===== config.mk =====
export PLATFORM = asap7
export DESIGN_NAME = alu_seq_flat
export DESIGN_NICKNAME = d
export VERILOG_FILES = /design/src/rtl/alu_pkg.sv /design/src/rtl/alu_seq_if.sv /design/src/rtl/alu_mul_seq.sv /design/src/rtl/alu_seq.sv /design/src/flat_wrapper.sv
export SDC_FILE = /design/constraint.sdc
export NUM_CORES = 1
export LEC_CHECK = 0
export BUFFER_PORTS_ARGS = -buffer_cell BUFx2_ASAP7_75t_R
export CORE_ASPECT_RATIO = 1.75
export CORE_MARGIN = 2
export CORE_UTILIZATION = 45
export CORNER = TC
export DETAILED_ROUTE_END_ITERATION = 7
export GPL_TIMING_DRIVEN = 0
export HOLD_SLACK_MARGIN = 3.0
export SLEW_MARGIN = 15
export SYNTH_ARGS = -nofsm -noshare
export SYNTH_HDL_FRONTEND = slang
export SYNTH_SLANG_ARGS = --single-unit

===== constraint.sdc =====
# times in ps, capacitances in fF
create_clock -name clk -period 690 [get_ports clk]
set_input_delay 69 -clock clk [delete_from_list [all_inputs] [get_ports clk]]
set_output_delay 69 -clock clk [all_outputs]
set_load 1 [all_outputs]

===== src/rtl/alu_pkg.sv =====
// ============================================================================
//  Module      : alu_pkg
//  Description : Shared opcodes, flag bit positions and FSM encoding for alu_seq
//  Revision    : 1.0 - initial release
// ============================================================================
`default_nettype none

package alu_pkg;

   localparam int OP_W  = 4;
   localparam int FLG_W = 4;

   localparam logic [OP_W-1:0] OP_ADD  = 4'd0;
   localparam logic [OP_W-1:0] OP_SUB  = 4'd1;
   localparam logic [OP_W-1:0] OP_PASS = 4'd2;
   localparam logic [OP_W-1:0] OP_INC  = 4'd3;
   localparam logic [OP_W-1:0] OP_DEC2 = 4'd4;
   localparam logic [OP_W-1:0] OP_DEC  = 4'd5;
   localparam logic [OP_W-1:0] OP_AND  = 4'd6;
   localparam logic [OP_W-1:0] OP_OR   = 4'd7;
   localparam logic [OP_W-1:0] OP_XOR  = 4'd8;
   localparam logic [OP_W-1:0] OP_SHL  = 4'd9;
   localparam logic [OP_W-1:0] OP_SHR  = 4'd10;
   localparam logic [OP_W-1:0] OP_MUL  = 4'd11;

   localparam int FLG_Z = 3;
   localparam int FLG_N = 2;
   localparam int FLG_C = 1;
   localparam int FLG_V = 0;

   typedef enum logic [0:0] {
      ST_IDLE = 1'b0,
      ST_MUL  = 1'b1
   } state_t;

endpackage

`default_nettype wire


===== src/rtl/alu_seq_if.sv =====
// ============================================================================
//  Module      : alu_seq_if
//  Description : START/DONE request bus between the controller and alu_seq
//  Revision    : 1.0 - initial release
// ============================================================================
`default_nettype none

interface alu_seq_if #(
   parameter int WIDTH = 8
) ();
   import alu_pkg::*;

   logic              start;
   logic [OP_W-1:0]   op;
   logic [WIDTH-1:0]  in1;
   logic [WIDTH-1:0]  in2;
   logic              busy;
   logic              done;
   logic [WIDTH-1:0]  out;
   logic [FLG_W-1:0]  flags;

   modport master (
      output start, op, in1, in2,
      input  busy, done, out, flags
   );

   modport slave (
      input  start, op, in1, in2,
      output busy, done, out, flags
   );

endinterface

`default_nettype wire


===== src/rtl/alu_mul_seq.sv =====
// ============================================================================
//  Module      : alu_mul_seq
//  Description : Iterative shift-add unsigned multiplier, one bit per clock
//  Revision    : 1.0 - initial release
// ============================================================================
`default_nettype none

module alu_mul_seq #(
   parameter int WIDTH = 8
) (
   input  wire logic               clk,
   input  wire logic               rst,
   input  wire logic               i_start,
   input  wire logic [WIDTH-1:0]   i_a,
   input  wire logic [WIDTH-1:0]   i_b,
   output logic                    o_busy,
   output logic                    o_done,
   output logic [2*WIDTH-1:0]      o_product
);

   localparam int                 c_cnt_w    = $clog2(WIDTH + 1);
   localparam logic [c_cnt_w-1:0] c_cnt_init = c_cnt_w'(WIDTH);
   localparam logic [c_cnt_w-1:0] c_cnt_one  = c_cnt_w'(1);

   logic                r_busy;
   logic [c_cnt_w-1:0]  r_cnt;
   logic [2*WIDTH-1:0]  r_acc;
   logic [2*WIDTH-1:0]  r_mcand;
   logic [WIDTH-1:0]    r_mplier;
   logic [2*WIDTH-1:0]  w_acc_next;

   assign w_acc_next = r_acc + (r_mplier[0] ? r_mcand : '0);

   always_ff @(posedge clk or posedge rst) begin
      if (rst) begin
         r_busy   <= 1'b0;
         r_cnt    <= '0;
         r_acc    <= '0;
         r_mcand  <= '0;
         r_mplier <= '0;
      end else if (i_start && !r_busy) begin
         r_busy   <= 1'b1;
         r_cnt    <= c_cnt_init;
         r_acc    <= '0;
         r_mcand  <= {{WIDTH{1'b0}}, i_a};
         r_mplier <= i_b;
      end else if (r_busy) begin
         r_acc    <= w_acc_next;
         r_mcand  <= {r_mcand[2*WIDTH-2:0], 1'b0};
         r_mplier <= {1'b0, r_mplier[WIDTH-1:1]};
         r_cnt    <= r_cnt - c_cnt_one;
         if (r_cnt == c_cnt_one) begin
            r_busy <= 1'b0;
         end
      end
   end

   // The final partial product is handed out combinationally so the owner can
   // register it on the same edge that retires the last iteration.
   assign o_busy    = r_busy;
   assign o_done    = r_busy && (r_cnt == c_cnt_one);
   assign o_product = w_acc_next;

endmodule

`default_nettype wire


===== src/rtl/alu_seq.sv =====
// ============================================================================
//  Module      : alu_seq
//  Description : Registered ALU with Z/N/C/V flags and iterative multiply
//  Revision    : 1.0 - initial release
// ============================================================================
`default_nettype none

module alu_seq
   import alu_pkg::*;
#(
   parameter int WIDTH = 8
) (
   input  wire logic   clk,
   input  wire logic   rst,
   alu_seq_if.slave    bus
);

   localparam logic [WIDTH-1:0] c_one = {{(WIDTH-1){1'b0}}, 1'b1};
   localparam logic [WIDTH-1:0] c_two = {{(WIDTH-2){1'b0}}, 2'b10};

   state_t              r_state;
   state_t              w_state_next;
   logic                w_accept_single;
   logic                w_mul_start;
   logic                w_mul_busy;
   logic                w_mul_done;
   logic [2*WIDTH-1:0]  w_prod;

   logic [WIDTH-1:0]    w_opb;
   logic                w_sub;
   logic                w_arith;
   logic [WIDTH:0]      w_wide;
   logic [WIDTH-1:0]    w_res;
   logic                w_c;
   logic                w_v;
   logic [WIDTH-1:0]    w_fin_res;
   logic [FLG_W-1:0]    w_fin_flags;

   logic [WIDTH-1:0]    r_out;
   logic [FLG_W-1:0]    r_flags;
   logic                r_done;

   alu_mul_seq #(.WIDTH(WIDTH)) u_mul (
      .clk       (clk),
      .rst       (rst),
      .i_start   (w_mul_start),
      .i_a       (bus.in1),
      .i_b       (bus.in2),
      .o_busy    (w_mul_busy),
      .o_done    (w_mul_done),
      .o_product (w_prod)
   );

   always_ff @(posedge clk or posedge rst) begin
      if (rst) begin
         r_state <= ST_IDLE;
      end else begin
         r_state <= w_state_next;
      end
   end

   always_comb begin
      w_state_next    = r_state;
      w_accept_single = 1'b0;
      w_mul_start     = 1'b0;
      case (r_state)
         ST_IDLE: begin
            if (bus.start && !w_mul_busy) begin
               if (bus.op == OP_MUL) begin
                  w_mul_start  = 1'b1;
                  w_state_next = ST_MUL;
               end else begin
                  w_accept_single = 1'b1;
               end
            end
         end
         ST_MUL: begin
            if (w_mul_done) begin
               w_state_next = ST_IDLE;
            end
         end
         default: w_state_next = ST_IDLE;
      endcase
   end

   // Single-cycle datapath; arithmetic ops share one WIDTH+1 adder/subtractor.
   always_comb begin
      w_opb   = bus.in2;
      w_sub   = 1'b0;
      w_arith = 1'b0;
      w_res   = '0;
      w_c     = 1'b0;
      w_v     = 1'b0;
      case (bus.op)
         OP_ADD:  w_arith = 1'b1;
         OP_SUB:  begin w_arith = 1'b1; w_sub = 1'b1; end
         OP_INC:  begin w_arith = 1'b1; w_opb = c_one; end
         OP_DEC2: begin w_arith = 1'b1; w_sub = 1'b1; w_opb = c_two; end
         OP_DEC:  begin w_arith = 1'b1; w_sub = 1'b1; w_opb = c_one; end
         OP_PASS: w_res = bus.in1;
         OP_AND:  w_res = bus.in1 & bus.in2;
         OP_OR:   w_res = bus.in1 | bus.in2;
         OP_XOR:  w_res = bus.in1 ^ bus.in2;
         OP_SHL:  begin w_res = {bus.in1[WIDTH-2:0], 1'b0}; w_c = bus.in1[WIDTH-1]; end
         OP_SHR:  begin w_res = {1'b0, bus.in1[WIDTH-1:1]}; w_c = bus.in1[0]; end
         default: w_res = '0;
      endcase
      w_wide = w_sub ? ({1'b0, bus.in1} - {1'b0, w_opb})
                     : ({1'b0, bus.in1} + {1'b0, w_opb});
      if (w_arith) begin
         w_res = w_wide[WIDTH-1:0];
         w_c   = w_wide[WIDTH];
         w_v   = ((bus.in1[WIDTH-1] ^ w_opb[WIDTH-1]) == w_sub) &&
                 (w_wide[WIDTH-1] != bus.in1[WIDTH-1]);
      end
   end

   always_comb begin
      w_fin_res          = w_mul_done ? w_prod[WIDTH-1:0] : w_res;
      w_fin_flags        = '0;
      w_fin_flags[FLG_Z] = (w_fin_res == '0);
      w_fin_flags[FLG_N] = w_fin_res[WIDTH-1];
      w_fin_flags[FLG_C] = w_mul_done ? (|w_prod[2*WIDTH-1:WIDTH]) : w_c;
      w_fin_flags[FLG_V] = w_mul_done ? 1'b0 : w_v;
   end

   always_ff @(posedge clk or posedge rst) begin
      if (rst) begin
         r_out   <= '0;
         r_flags <= '0;
         r_done  <= 1'b0;
      end else begin
         r_done <= w_accept_single || w_mul_done;
         if (w_accept_single || w_mul_done) begin
            r_out   <= w_fin_res;
            r_flags <= w_fin_flags;
         end
      end
   end

   assign bus.busy  = (r_state == ST_MUL);
   assign bus.done  = r_done;
   assign bus.out   = r_out;
   assign bus.flags = r_flags;

endmodule

`default_nettype wire


===== src/flat_wrapper.sv =====
// flat-port wrapper written by rule: the top's interface ports become plain ports
module alu_seq_flat import alu_pkg::*;
#(
   parameter int WIDTH = 8
)
  (clk, rst, bus_start, bus_op, bus_in1, bus_in2, bus_busy, bus_done, bus_out, bus_flags);
  alu_seq_if #(.WIDTH(WIDTH)) bus_i ();
  input  wire logic clk;
  input  wire logic rst;
  input wire logic [$bits(bus_i.start)-1:0] bus_start;
  input wire logic [$bits(bus_i.op)-1:0] bus_op;
  input wire logic [$bits(bus_i.in1)-1:0] bus_in1;
  input wire logic [$bits(bus_i.in2)-1:0] bus_in2;
  output wire logic [$bits(bus_i.busy)-1:0] bus_busy;
  output wire logic [$bits(bus_i.done)-1:0] bus_done;
  output wire logic [$bits(bus_i.out)-1:0] bus_out;
  output wire logic [$bits(bus_i.flags)-1:0] bus_flags;
  assign bus_i.start = bus_start;
  assign bus_i.op = bus_op;
  assign bus_i.in1 = bus_in1;
  assign bus_i.in2 = bus_in2;
  assign bus_busy = bus_i.busy;
  assign bus_done = bus_i.done;
  assign bus_out = bus_i.out;
  assign bus_flags = bus_i.flags;
  alu_seq #(.WIDTH(WIDTH)) u_core (.clk(clk), .rst(rst), .bus(bus_i));
endmodule

; ---- Yosys cells after proc, flatten, opt, wreduce, memory -nomap -nowiden
; Index checks and enable logic that the tools add are counted.
[totals]
out_inout_bits = 14
romBits = 0
mem_count = 0
mem_bits_rw = 0
word_cells = 77
in_bits = 23
ff_bits = 59
latch_bits = 0
[classes]
magnitude_cmp = 0
n_addsub = 4
eq_ne = 14
n_div = 0
n_mux = 32
n_shift = 0
n_mul = 0
bitwise_logic = 5
reduce_logical = 13
[op_table]
columns = op, n
row1 = two-way mux 16 bit, 5
row2 = case mux 8 bit (6 select lines), 1
row3 = two-way mux 8 bit, 4
row4 = adder 16 bit, 1
row5 = equality test 4 x 3 -> 1 bit (second input constant), 4
row6 = equality test 4 bit (second input constant), 4
row7 = two-way mux 1 bit, 16
row8 = case mux 8 bit (2 select lines), 1
row9 = adder 8 x 8 -> 9 bit, 1
row10 = two-way mux 9 bit, 1
row11 = subtractor 8 x 8 -> 9 bit, 1
row12 = AND 8 bit, 1
row13 = equality test 4 x 1 -> 1 bit (second input constant), 2
row14 = equality test 4 x 2 -> 1 bit (second input constant), 2
row15 = logical NOT 8 bit, 1
row16 = two-way mux 4 bit, 2
row17 = OR 8 bit, 1
row18 = OR reduction 8 bit, 1
row19 = XOR 8 bit, 1
row20 = OR reduction 5 bit, 1
row21 = logical AND 1 bit, 4
row22 = logical NOT 4 bit, 1
row23 = case mux 1 bit (2 select lines), 2
row24 = subtractor 4 x 1 -> 4 bit (second input constant), 1
row25 = other kinds (9), 9

; ---- Longest topological paths before layout
; Gate-level depths: netlist (run 1).
[depth]
ltp_word = 9
depth_mapped = 18
depth_no_buf = 16

; ---- Modules after synthesis
; Synthesis (run 1) repeated with hierarchy kept, for this count alone.
[hier_totals]
hier_cells = 651
hier_area_um2 = 84.345
[by_module_without_submodules]
columns = mod, n_inst, seq_area_each_um2, area_per_inst_um2, cells_each
row1 = alu_mul_seq, 1, 17.059, 54.850, 402
row2 = alu_seq, 1, 4.928, 29.495, 249

; ---- Worst setup path after synthesis (run 1)
; OpenSTA, ideal clock, no wires.
[synth_path]
path_kind = reg-to-reg
startpoint = reg u_core.u_mul.r_mplier[0]
endpoint = reg u_core.r_flags[1] (netlist: u_core.bus.flags[1])
arrival_time_ps = 598.3
n_path_buf = 4
required_ps = 670.9
path_slack_ps = 72.6
setup_ps = 19.1
stages_incl_launch_ff = 19
cell_sequence = DFFASRHQNx1 -> BUFx2 -> BUFx2 -> BUFx2 -> BUFx2 -> OR2x2 -> FAx1 -> INVx1 -> OA21x2 -> OA222x2 -> OA211x2 -> AO221x1 -> AND4x1 -> OR3x1 -> AND4x1 -> MAJx2 -> OA21x2 -> XOR2x2 -> OA31x2
[synth_via]
elab_chain_cells = 4
[synth_rtl]
columns = item, line_no
row1 = start: declaration, alu_mul_seq.sv:29  ; logic [WIDTH-1:0] r_mplier;
row2 = start signal: assignment, alu_mul_seq.sv:46  ; r_mplier <= i_b;
row3 = start signal: assignment, alu_mul_seq.sv:50  ; r_mplier <= {1'b0, r_mplier[WIDTH-1:1]};
row4 = two-way mux 16 bit, alu_mul_seq.sv:32  ; assign w_acc_next = r_acc + (r_mplier[0] ? r_mcand : '0);
row5 = adder 16 bit, alu_mul_seq.sv:32
row6 = OR reduction 8 bit, alu_seq.sv:123  ; w_fin_flags[FLG_C] = w_mul_done ? (|w_prod[2*WIDTH-1:WIDTH]) : w_c;
row7 = two-way mux 1 bit, alu_seq.sv:123
row8 = end signal: assignment, alu_seq.sv:136  ; r_flags <= w_fin_flags;
row9 = end: declaration, alu_seq.sv:40  ; logic [FLG_W-1:0] r_flags;
; No other way between the ends.
; A chain may end at the register's enable or synchronous reset.

; ---- Worst setup path after layout (run 1)
; Same ends and word-level chain as after synthesis.

==> results of run 1 <==
==> flip-flops by register name (all words and copies together), names as in the netlist <==
| signal | count |
|---|---|
| u_core.bus.out | 7 |
| u_core.u_mul.r_acc | 16 |
| u_core.u_mul.r_cnt | 4 |
| u_core.bus.flags | 4 |
| u_core.u_mul.r_mcand | 16 |
| u_core.u_mul.r_mplier | 8 |
| u_core.u_mul.o_busy | 1 |
| u_core.bus.done | 1 |
| u_core.bus.busy | 1 |
==> cells by family after synthesis <==
logic type / synth area share (%)
xor gates and xnor gates: 8.77
and+or+nand+nor: 23.0
DFF: 29.3
other: 0.0584
buffers and inverters: 8.19
adders and majority gates: 2.39
AOI/OAI and AO/OA: 28.3
==> report_power, final <==
group / internal [W] / switching (W)
clock network: 0.0000366 / 0.0000388
logic: 0.000212 / 0.000205
registers: 0.000158 / 0.0000382
==> worst register-to-register path: stages (launching register included) <==
cell and delay (ps):
DFFASRHQNx1 72, BUFx2 42, BUFx2 40, BUFx2 52
OR2x2 46, FAx1 41, INVx1 21, OA21x2 28
OA222x2 35, OA211x2 37, AO221x1 32, AND4x1 24
OR3x1 32, AND4x1 24, MAJx2 31, OA21x2 24
XOR2x2 36, OA31x2 27
==> final timing paths <==
check / cells after the start / end / from / slack, ps
min in group clk: 2 / u_core.u_mul.r_mplier[7] / bus_in2[7] / 37
max: 17 / u_core.bus.flags[1] / u_core.u_mul.r_mplier[0] / 27
min reg2reg: 1 / u_core.bus.flags[3] / u_core.bus.flags[3] / 58
max reg2reg: 17 / u_core.bus.flags[1] / u_core.u_mul.r_mplier[0] / 27
min: 2 / u_core.bus.out[5] / rst / 17
max in group asynchronous: 4 / u_core.u_mul.r_mcand[7] / rst / 577
==> layout make-up <==
cell class                 instances  area [µm²]  area share, %
clock inverter                     4       0.306          0.360
tie                               58        2.54           2.98
timing repair buffer              28        2.48           2.91
sequential                        58        22.0           25.8
tap                              124        3.62           4.25
inverter                          62        2.74           3.22
buffer                            44        3.34           3.92
multi-input combinational        432        46.8           55.0
clock buffer                      11        1.30           1.53
==> synth_stat cells, types with 3 or more instances <==
cell type | n | area (µm²)
NAND2x1 | 35 | 3.06
AND4x1 | 6 | 0.612
INVx1 | 61 | 2.67
XOR2x2 | 14 | 2.25
AOI21x1 | 5 | 0.583
AO221x1 | 22 | 3.21
FAx1 | 3 | 0.612
AND3x1 | 32 | 2.80
OAI22x1 | 5 | 0.729
AO21x1 | 61 | 5.34
OR4x1 | 4 | 0.408
OA31x2 | 4 | 0.875
XNOR2x2 | 27 | 4.33
OR3x1 | 37 | 3.24
OR2x2 | 21 | 1.84
OA21x2 | 26 | 2.65
BUFx2 | 42 | 3.06
NOR2x1 | 18 | 1.57
DFFASRHQNx1 | 58 | 22.0
AND2x2 | 36 | 3.15
OA211x2 | 25 | 2.92
MAJx2 | 9 | 1.18
AOI22x1 | 3 | 0.437
OAI21x1 | 19 | 2.22
AO32x1 | 6 | 0.700
==> per-stage QoR <==
stage	setup slack (ps)	utilization, %
after global placement	11.3	51.3
final	26.5	52.6
after detailed placement	11.9	51.6
after CTS	5.65	52.6
after global routing	5.51	52.6
after floorplan	72.6	-
==> layer usage <==
| metal | up-vias | track usage (%) | part of all wire (%) |
|---|---|---|---|
| M7 | - | 0.0788 | 0 |
| M6 | 0 | 0 | 0 |
| M5 | 0 | 2.63 | 3.6 |
| M4 | 60 | 1.46 | 4.9 |
| M3 | 271 | 20.7 | 61 |
| M2 | 3403 | 13.6 | 31 |
| M1 | 2218 | - | - |
==> impl_metrics.csv, run 1 <==
group,metric,value,unit
critical_path,crit_required,735,ps
drt,avgViaCountPerCell,7.25,
power_and_ir_drop,powerDensity,8090,nW/µm²
clocking,postCtsHoldBufs,0,
finish,mostFrequentLayoutCells,"67 x BUFx2, 61 x AO21x1, 60 x INVx1",
drt,m3WireLength,1180,µm
critical_path,cpMostUsedCell,"BUFx2",
drt,wl_per_cell,2.38,µm
sta,clock-skew-final,4.39,ps
place,post_dp_cell_area,83.6,µm²
sta,finalCritPeriodShare,96.2,%
sta,max_freq,1510,MHz
place,hpwl,1590,µm
flow_run,maxCapViolCount,0,
sta,rsz0062_at_grt,"false",
sta,max-slew-margin-rel,74.9,%
logic_synthesis,synthFlopType,"DFFASRHQNx1",
critical_path,slowest_delay,72,ps
critical_path,path_delay_family,"compound AO/OA/AOI/OAI gates",
drt,drt_iter0_drc,165,
floorplanning,io_pins,37,
sta,finalCriticalPeriod,663,ps
clocking,cts.clk_slew.worst_paths,23,ps
finish,stdcell_count,821,
critical_path,crit_path_start_kind,"flip-flop",
critical_path,cp_slowest_cell,"DFFASRHQNx1",
power_and_ir_drop,finalPower,0.000688,W
clocking,clock_path_buffers,2,
logic_synthesis,avgSynthCellArea,0.125,µm²
worst_hold_path,worstHoldPathType,"in -> async",
clocking,htreeDepth,3,
global_route,grt_max_degree,26,
clocking,cts-root-buf,"BUFx4",
global_route,grt_usage,8.07,%
place,portBuffers,26,
drt,num_vias,5952,
drt,drtPass1Iterations,4,
clocking,cts_resized,0,
logic_synthesis,ys_ff_latch,58,
power_and_ir_drop,ir_worst_vdd,2.84,mV
power_and_ir_drop,leakage,61.3,nW
global_route,grt_pass1_wl,2950,µm
floorplanning,fp.dieArea,290,µm²
place,dp_cells,807,
finish,synthToLayoutAreaGrowth,13.5,%
floorplanning,row_count,62,
floorplanning,core,162,µm²
critical_path,path_cells,"BUFx2 > BUFx2 > BUFx2 > OR2x2 > FAx1 > INVx1 > OA21x2 > OA222x2 > OA211x2 > AO221x1 > AND4x1 > OR3x1 > AND4x1 > MAJx2 > OA21x2 > XOR2x2 > OA31x2",
floorplanning,die_x,13.8,µm
clocking,cts_tree,"done",
place,routabilityCongestion,0.609,
floorplanning,die_y,21.1,µm
global_route,grt_overflow_total,0,
clocking,clock_sinks,58,
sta,holdWs,17.1,ps
logic_synthesis,synth_cells,598,
drt,drc,0,
finish,final_common_cell,"BUFx2",
logic_synthesis,async_flop_share,100,%
finish,fill_cells,940,
drt,wl,1950,µm
sta,finalHoldViolCount,0,
critical_path,cp_num_buf_inv,4,
drt,m2_length,600,µm
critical_path,worstPathMaxFanout,19,
clocking,cts_buffers,9,
finish,fin_area,85.1,µm²
logic_synthesis,seq_area_frac_synth,29.3,%
sta,worst_slew_pin_slew,80.2,ps
finish,nNetsFinal,719,
sta,final_max_slew_viol_count,0,
logic_synthesis,yosys_warnings,1,
clocking,clkLatencyLatePin,63,ps
drt,dr_wl_m4,96,µm
sta,setup_viol,0,
critical_path,cp.arrival,708,ps
finish,antenna_cells,0,
logic_synthesis,synth_cell_types,39,
critical_path,critPathKind,"reg -> reg",
finish,drive_gt1_share,37.2,%
clocking,postCtsSetupBuffers,0,
critical_path,end_kind,"flip-flop",
run_status,status,"finished, final reports clean",
logic_synthesis,synth_area,75.0,µm²
drt,detail-route-antenna-nets,0,
floorplanning,start_util,46.3,%
sta,fin_setup_tns,0,ps
global_route,first_global_vias,5477,
Note: power is estimated with default switching activity, not from simulation.
==> run 2: changes to the inputs <==
--- a/config.mk
+++ b/config.mk
@@ -6,5 +6,4 @@
 export NUM_CORES = 1
 export LEC_CHECK = 0
-export BUFFER_PORTS_ARGS = -buffer_cell BUFx2_ASAP7_75t_R
 export CORE_ASPECT_RATIO = 1.75
 export CORE_MARGIN = 2
@@ -12,4 +11,5 @@
 export CORNER = TC
 export DETAILED_ROUTE_END_ITERATION = 7
+export DONT_BUFFER_PORTS = 1
 export GPL_TIMING_DRIVEN = 0
 export HOLD_SLACK_MARGIN = 3.0
==> constraint.sdc (replaced) <==
# times in ps, capacitances in fF
create_clock -name clk -period 690 [get_ports clk]
set_input_delay 103.5 -clock clk [delete_from_list [all_inputs] [get_ports clk]]
set_output_delay 103.5 -clock clk [all_outputs]
set_load 1 [all_outputs]
==> run 2 against run 1 <==
Net effect:
- highest routed layer is now M7
- routed wire length fell by 0.15%
- flip-flop and latch count did not move
- register-to-register slack improved by 11 ps
- largest power group unchanged
==> impl_metrics.csv, run 2 (same netlist as run 1, synthesis figures left out) <==
group,metric,value,unit
clocking,cts_tree,"done",
run_status,status,"finished, final reports clean",
critical_path,cpMostUsedCell,"BUFx2",
place,routabilityCongestion,0.613,
sta,max_freq,1530,MHz
critical_path,end_kind,"flip-flop",
sta,worst_slew_pin_slew,76.1,ps
place,hpwl,1580,µm
global_route,use_m3,20.9,%
power_and_ir_drop,leakage,59.7,nW
drt,drc,0,
global_route,grt_pass1_wl,2900,µm
sta,setup_ws,37.3,ps
global_route,grt_use_m2,12.5,%
clocking,clock_path_buffers,2,
sta,final_max_slew_viol_count,0,
critical_path,path_cells,"BUFx2 > BUFx2 > BUFx2 > OR2x2 > FAx1 > INVx1 > OA21x2 > OA222x2 > OA211x2 > AO221x1 > AND4x1 > OR3x1 > AND4x1 > MAJx2 > OA21x2 > XOR2x2 > OA31x2",
sta,max-slew-margin-rel,76.2,%
finish,nNetsFinal,694,
global_route,grt_overflow_total,0,
floorplanning,fp.dieArea,290,µm²
power_and_ir_drop,powerDensity,8130,nW/µm²
floorplanning,row_count,62,
sta,clock-skew-final,3.99,ps
clocking,clock_sinks,58,
critical_path,cp.arrival,698,ps
sta,finalHoldViolCount,0,
floorplanning,core,162,µm²
clocking,cts-root-buf,"BUFx4",
critical_path,cp-startpoint,"u_core.u_mul.r_mplier[0]",
sta,setup_viol,0,
drt,avgViaCountPerCell,7.35,
sta,finalCriticalPeriod,653,ps
finish,mostFrequentLayoutCells,"61 x AO21x1, 60 x INVx1, 58 x DFFASRHQNx1, 58 x TIEHIx1, 41 x BUFx2",
flow_run,maxCapViolCount,0,
finish,antenna_cells,0,
drt,drtPass1Iterations,4,
finish,synthToLayoutAreaGrowth,11.3,%
global_route,grt_util_m4,1.89,%
clocking,cts.clk_slew.worst_paths,21,ps
floorplanning,io_pins,37,
clocking,htreeDepth,3,
floorplanning,die_y,21.1,µm
place,portBuffers,0,
floorplanning,die_x,13.8,µm
global_route,grt_max_degree,25,
clocking,postCtsHoldBufs,0,
critical_path,crit_required,735,ps
clocking,cts_buffers,9,
power_and_ir_drop,ir_worst_vdd,2.51,mV
clocking,cts_resized,0,
global_route,grt_usage,8.01,%
finish,final_common_cell,"AO21x1",
critical_path,worstPathMaxFanout,19,
drt,detail-route-antenna-nets,0,
place,post_dp_cell_area,81.7,µm²
critical_path,cp_slowest_cell,"DFFASRHQNx1",
drt,drt_iter0_drc,174,
finish,reg.largest.list,"u_core.u_mul.r_acc (16), u_core.u_mul.r_mcand (16), u_core.u_mul.r_mplier (8)",
drt,num_vias,5854,
sta,rsz0062_at_grt,"false",
sta,finalCritPeriodShare,94.6,%
sta,fin_setup_tns,0,ps
place,dp_cells,781,
floorplanning,start_util,46.3,%
critical_path,critPathKind,"reg -> reg",
global_route,top_usage_layer,"M3",
worst_hold_path,worstHoldPathType,"in -> async",
finish,fin_area,83.4,µm²
finish,drive_gt1_share,34.9,%
critical_path,timing.rr.start,"u_core.u_mul.r_mplier[0]",
critical_path,r2r_slack,37,ps
critical_path,crit_path_start_kind,"flip-flop",
global_route,first_global_vias,5408,
drt,wl_per_cell,2.44,µm
finish,stdcell_count,797,
drt,wl,1950,µm
clocking,clkLatencyLatePin,64,ps
place,pre_cts_slack,4.20,ps
critical_path,slowest_delay,70,ps
## run 2: cell type report
type                       count  area, µm²
clock buffer                  11       1.30
fill                         954       78.4
sequential                    58       22.0
tap                          124       3.62
buffer                        44       3.34
multi-input combinational    432       46.8
clock inverter                 5      0.437
inverter                      62       2.74
timing repair buffer           3      0.671
tie                           58       2.54
## run 2: worst max-delay path, delay by kind of cell (launching register included)
kind / cells / cell delay (ps)
AO/OA/AOI/OAI: 6 / 184
XOR/XNOR: 1 / 36
adder cells (fa/ha/maj): 2 / 68
buffers and inverters: 4 / 151
flip-flops: 1 / 70
AND/OR/NAND/NOR: 4 / 117
## run 2: final timing paths
path                                       endpoint  cells past startpoint
setup / recovery                u_core.bus.flags[1]                     17
hold / removal               u_core.u_mul.r_acc[13]                      1
setup reg to reg                u_core.bus.flags[1]                     17
hold reg to reg                 u_core.bus.flags[3]                      1
max in group asynchronous     u_core.u_mul.r_cnt[3]                      3
min in group clk           u_core.u_mul.r_mplier[7]                      1
## run 2: stage by stage
stage	hold WS (ps)	total power, W	utilization, %
after floorplan	55.0	0.000548	-
after global placement	57.5	0.000595	50.1
after detailed placement	58.7	0.000600	50.5
after CTS	28.9	0.000678	51.5
after global routing	26.9	0.000701	51.5
final	31.0	0.000678	51.5
## run 2: routing by layer
| metal | routed length [µm] | vias up |
|---|---|---|
| M1 | - | 2169 |
| M2 | 568 | 3371 |
| M3 | 1180 | 256 |
| M4 | 120 | 54 |
| M5 | 68 | 2 |
| M6 | 0 | 2 |
| M7 | 5 | - |
## run 2: what timing repair did
item | CTS | global route
endpoints found under the hold margin | 0 | 0
endpoints found under the setup margin | 0 | 2
setup buffers | 0 | 1
## run 2: power breakdown
| part | internal, W | total, W | leakage [nW] | switching, W |
|---|---|---|---|---|
| Sequential | 0.000158 | 0.000196 | 9.74 | 0.0000383 |
| Combinational | 0.000203 | 0.000402 | 47.8 | 0.000200 |
| Clock | 0.0000377 | 0.0000793 | 2.13 | 0.0000416 |
| Total | 0.000398 | 0.000678 | 59.7 | 0.000279 |
==> run 3: changes to the inputs <==
Clock period 690 ps to 635 ps, I/O delays scaled along.
==> run 3 against run 2 <==
Net effect:
- clock skew hardly changed
- die area stayed put
- cell area is 0.17% higher
- sequential share of layout area hardly changed
- flip-flop and latch count stayed put
- combinational power is 9.2% higher
- count of clock-buffer cells in the layout stayed put
- via count is 0.96% higher
- non-clock buffer count is 1 higher
- largest cell class unchanged
- largest power group unchanged
==> impl_metrics.csv, run 3 (same netlist as run 1, synthesis figures left out) <==
group,metric,value,unit
critical_path,slowest_delay,68,ps
sta,max-slew-margin-rel,76.6,%
critical_path,cp-startpoint,"u_core.u_mul.r_mplier[0]",
clocking,cts_buffers,9,
clocking,clock_sinks,58,
drt,wl,1940,µm
place,portBuffers,0,
floorplanning,row_count,62,
sta,finalCritPeriodShare,96.6,%
floorplanning,io_pins,37,
drt,drtPass1Iterations,4,
finish,synthToLayoutAreaGrowth,11.5,%
global_route,grt_overflow_total,0,
power_and_ir_drop,ir_worst_vdd,2.72,mV
power_and_ir_drop,finalPower,0.000738,W
sta,worst_slew_pin_slew,74.8,ps
critical_path,cp_num_buf_inv,4,
critical_path,path_cells,"BUFx3 > BUFx2 > BUFx4f > OR2x2 > FAx1 > INVx1 > OA21x2 > OA222x2 > OA211x2 > AO221x1 > AND4x1 > OR3x1 > AND4x1 > MAJx2 > OA21x2 > XOR2x2 > OA31x2",
place,pre_cts_slack,-50.8,ps
sta,rsz0062_at_grt,"false",
clocking,htreeDepth,3,
sta,fin_setup_tns,0,ps
global_route,grt_max_degree,25,
drt,avgViaCountPerCell,7.41,
clocking,cts.clk_slew.worst_paths,23,ps
finish,fill_cells,956,
place,post_dp_cell_area,81.7,µm²
sta,setup_ws,21.3,ps
floorplanning,fp.dieArea,290,µm²
finish,reg.largest.list,"u_core.u_mul.r_acc (16), u_core.u_mul.r_mcand (16), u_core.u_mul.r_mplier (8)",
finish,mostFrequentLayoutCells,"61 x AO21x1, 60 x INVx1, 58 x DFFASRHQNx1, 58 x TIEHIx1, 39 x BUFx2",
finish,fin_area,83.6,µm²
power_and_ir_drop,leakage,60.0,nW
drt,drc,0,
critical_path,timing.rr.start,"u_core.u_mul.r_mplier[0]",
sta,finalHoldViolCount,0,
critical_path,worstPathMaxFanout,19,
critical_path,cp_slowest_cell,"DFFASRHQNx1",
flow_run,maxCapViolCount,0,
sta,clock-skew-final,4.01,ps
clocking,cts_tree,"done",
sta,max_freq,1630,MHz
floorplanning,start_util,46.3,%
critical_path,end_kind,"flip-flop",
critical_path,critPathKind,"reg -> reg",
critical_path,crit_required,681,ps
worst_hold_path,worstHoldPathType,"in -> async",
critical_path,path_delay_family,"compound AO/OA/AOI/OAI gates",
finish,final_common_cell,"AO21x1",
floorplanning,die_y,21.1,µm
finish,antenna_cells,0,
floorplanning,die_x,13.8,µm
critical_path,r2r_slack,21,ps
global_route,grt_pass1_wl,2890,µm
place,hpwl,1580,µm
clocking,clkLatencyLatePin,64,ps
run_status,status,"finished, final reports clean",
place,routabilityCongestion,0.613,
clocking,clock_path_buffers,2,
finish,drive_gt1_share,35.0,%
global_route,grt_usage,7.98,%
drt,detail-route-antenna-nets,0,
place,dp_cells,781,
drt,num_vias,5910,
floorplanning,core,162,µm²
finish,stdcell_count,798,
clocking,cts-root-buf,"BUFx4",
sta,setup_viol,0,
global_route,first_global_vias,5406,
sta,final_max_slew_viol_count,0,
drt,drt_iter0_drc,147,
critical_path,crit_path_start_kind,"flip-flop",
drt,wl_per_cell,2.43,µm
sta,finalCriticalPeriod,614,ps
finish,nNetsFinal,695,
critical_path,cp.arrival,659,ps
power_and_ir_drop,powerDensity,8840,nW/µm²
run 3: cell count changes in the layout (fill, tap and decap cells not counted), sizes merged:
cell,before,now
BUF,58,59
run 3: through the flow:
stage | hold WS [ps] | util [%]
2_1_floorplan | 55.0 | -
3_3_place_gp | 57.5 | 50.1
3_5_place_dp | 58.7 | 50.5
4_1_cts | 20.7 | 51.6
5_1_grt | 18.7 | 51.6
6_report | 22.5 | 51.6
run 3: power breakdown:
group          switching [W]  total (W)  internal, W
combinational       0.000217   0.000439     0.000222
clock              0.0000452  0.0000862    0.0000410
sequential         0.0000415   0.000213     0.000172
total               0.000304   0.000738     0.000434
run 3: area by class of cell:
type / instances / area [µm²] / share of cell area (%)
plain buffers: 44 / 3.40 / 4.07
inverters: 62 / 2.74 / 3.28
well taps: 124 / 3.62 / 4.33
multi-input cells: 432 / 46.8 / 56.0
clock buffers: 11 / 1.30 / 1.55
clock inverters: 5 / 0.437 / 0.523
tie cells: 58 / 2.54 / 3.04
flip-flops and latches: 58 / 22.0 / 26.3
repair buffers: 4 / 0.758 / 0.907
run 3: timing repair:
item                       in CTS  in global routing
pin swaps                       1                  0
setup endpoints to repair       2                  2
hold endpoints to repair        0                  0
hold buffers                    0                  0
gates resized for setup         1                  2
setup buffers                   1                  1
run 3: final timing paths:
path | to | depth (start not counted)
worst max-delay path | u_core.bus.flags[1] | 17
worst min-delay path | u_core.bus.out[5] | 1
max in group asynchronous | u_core.u_mul.r_mplier[5] | 3
min in group clk | u_core.u_mul.r_mplier[7] | 1
worst min register to register | u_core.bus.flags[3] | 1
worst max register to register | u_core.bus.flags[1] | 17
run 3: layer usage:
layer	vias up	wire length (µm)	global-route usage (%)
M1	2171	-	-
M2	3347	558	12.5
M3	326	1180	20.8
M4	58	130	1.89
M5	4	68	2.56
M6	4	0	0
M7	-	6	0.276
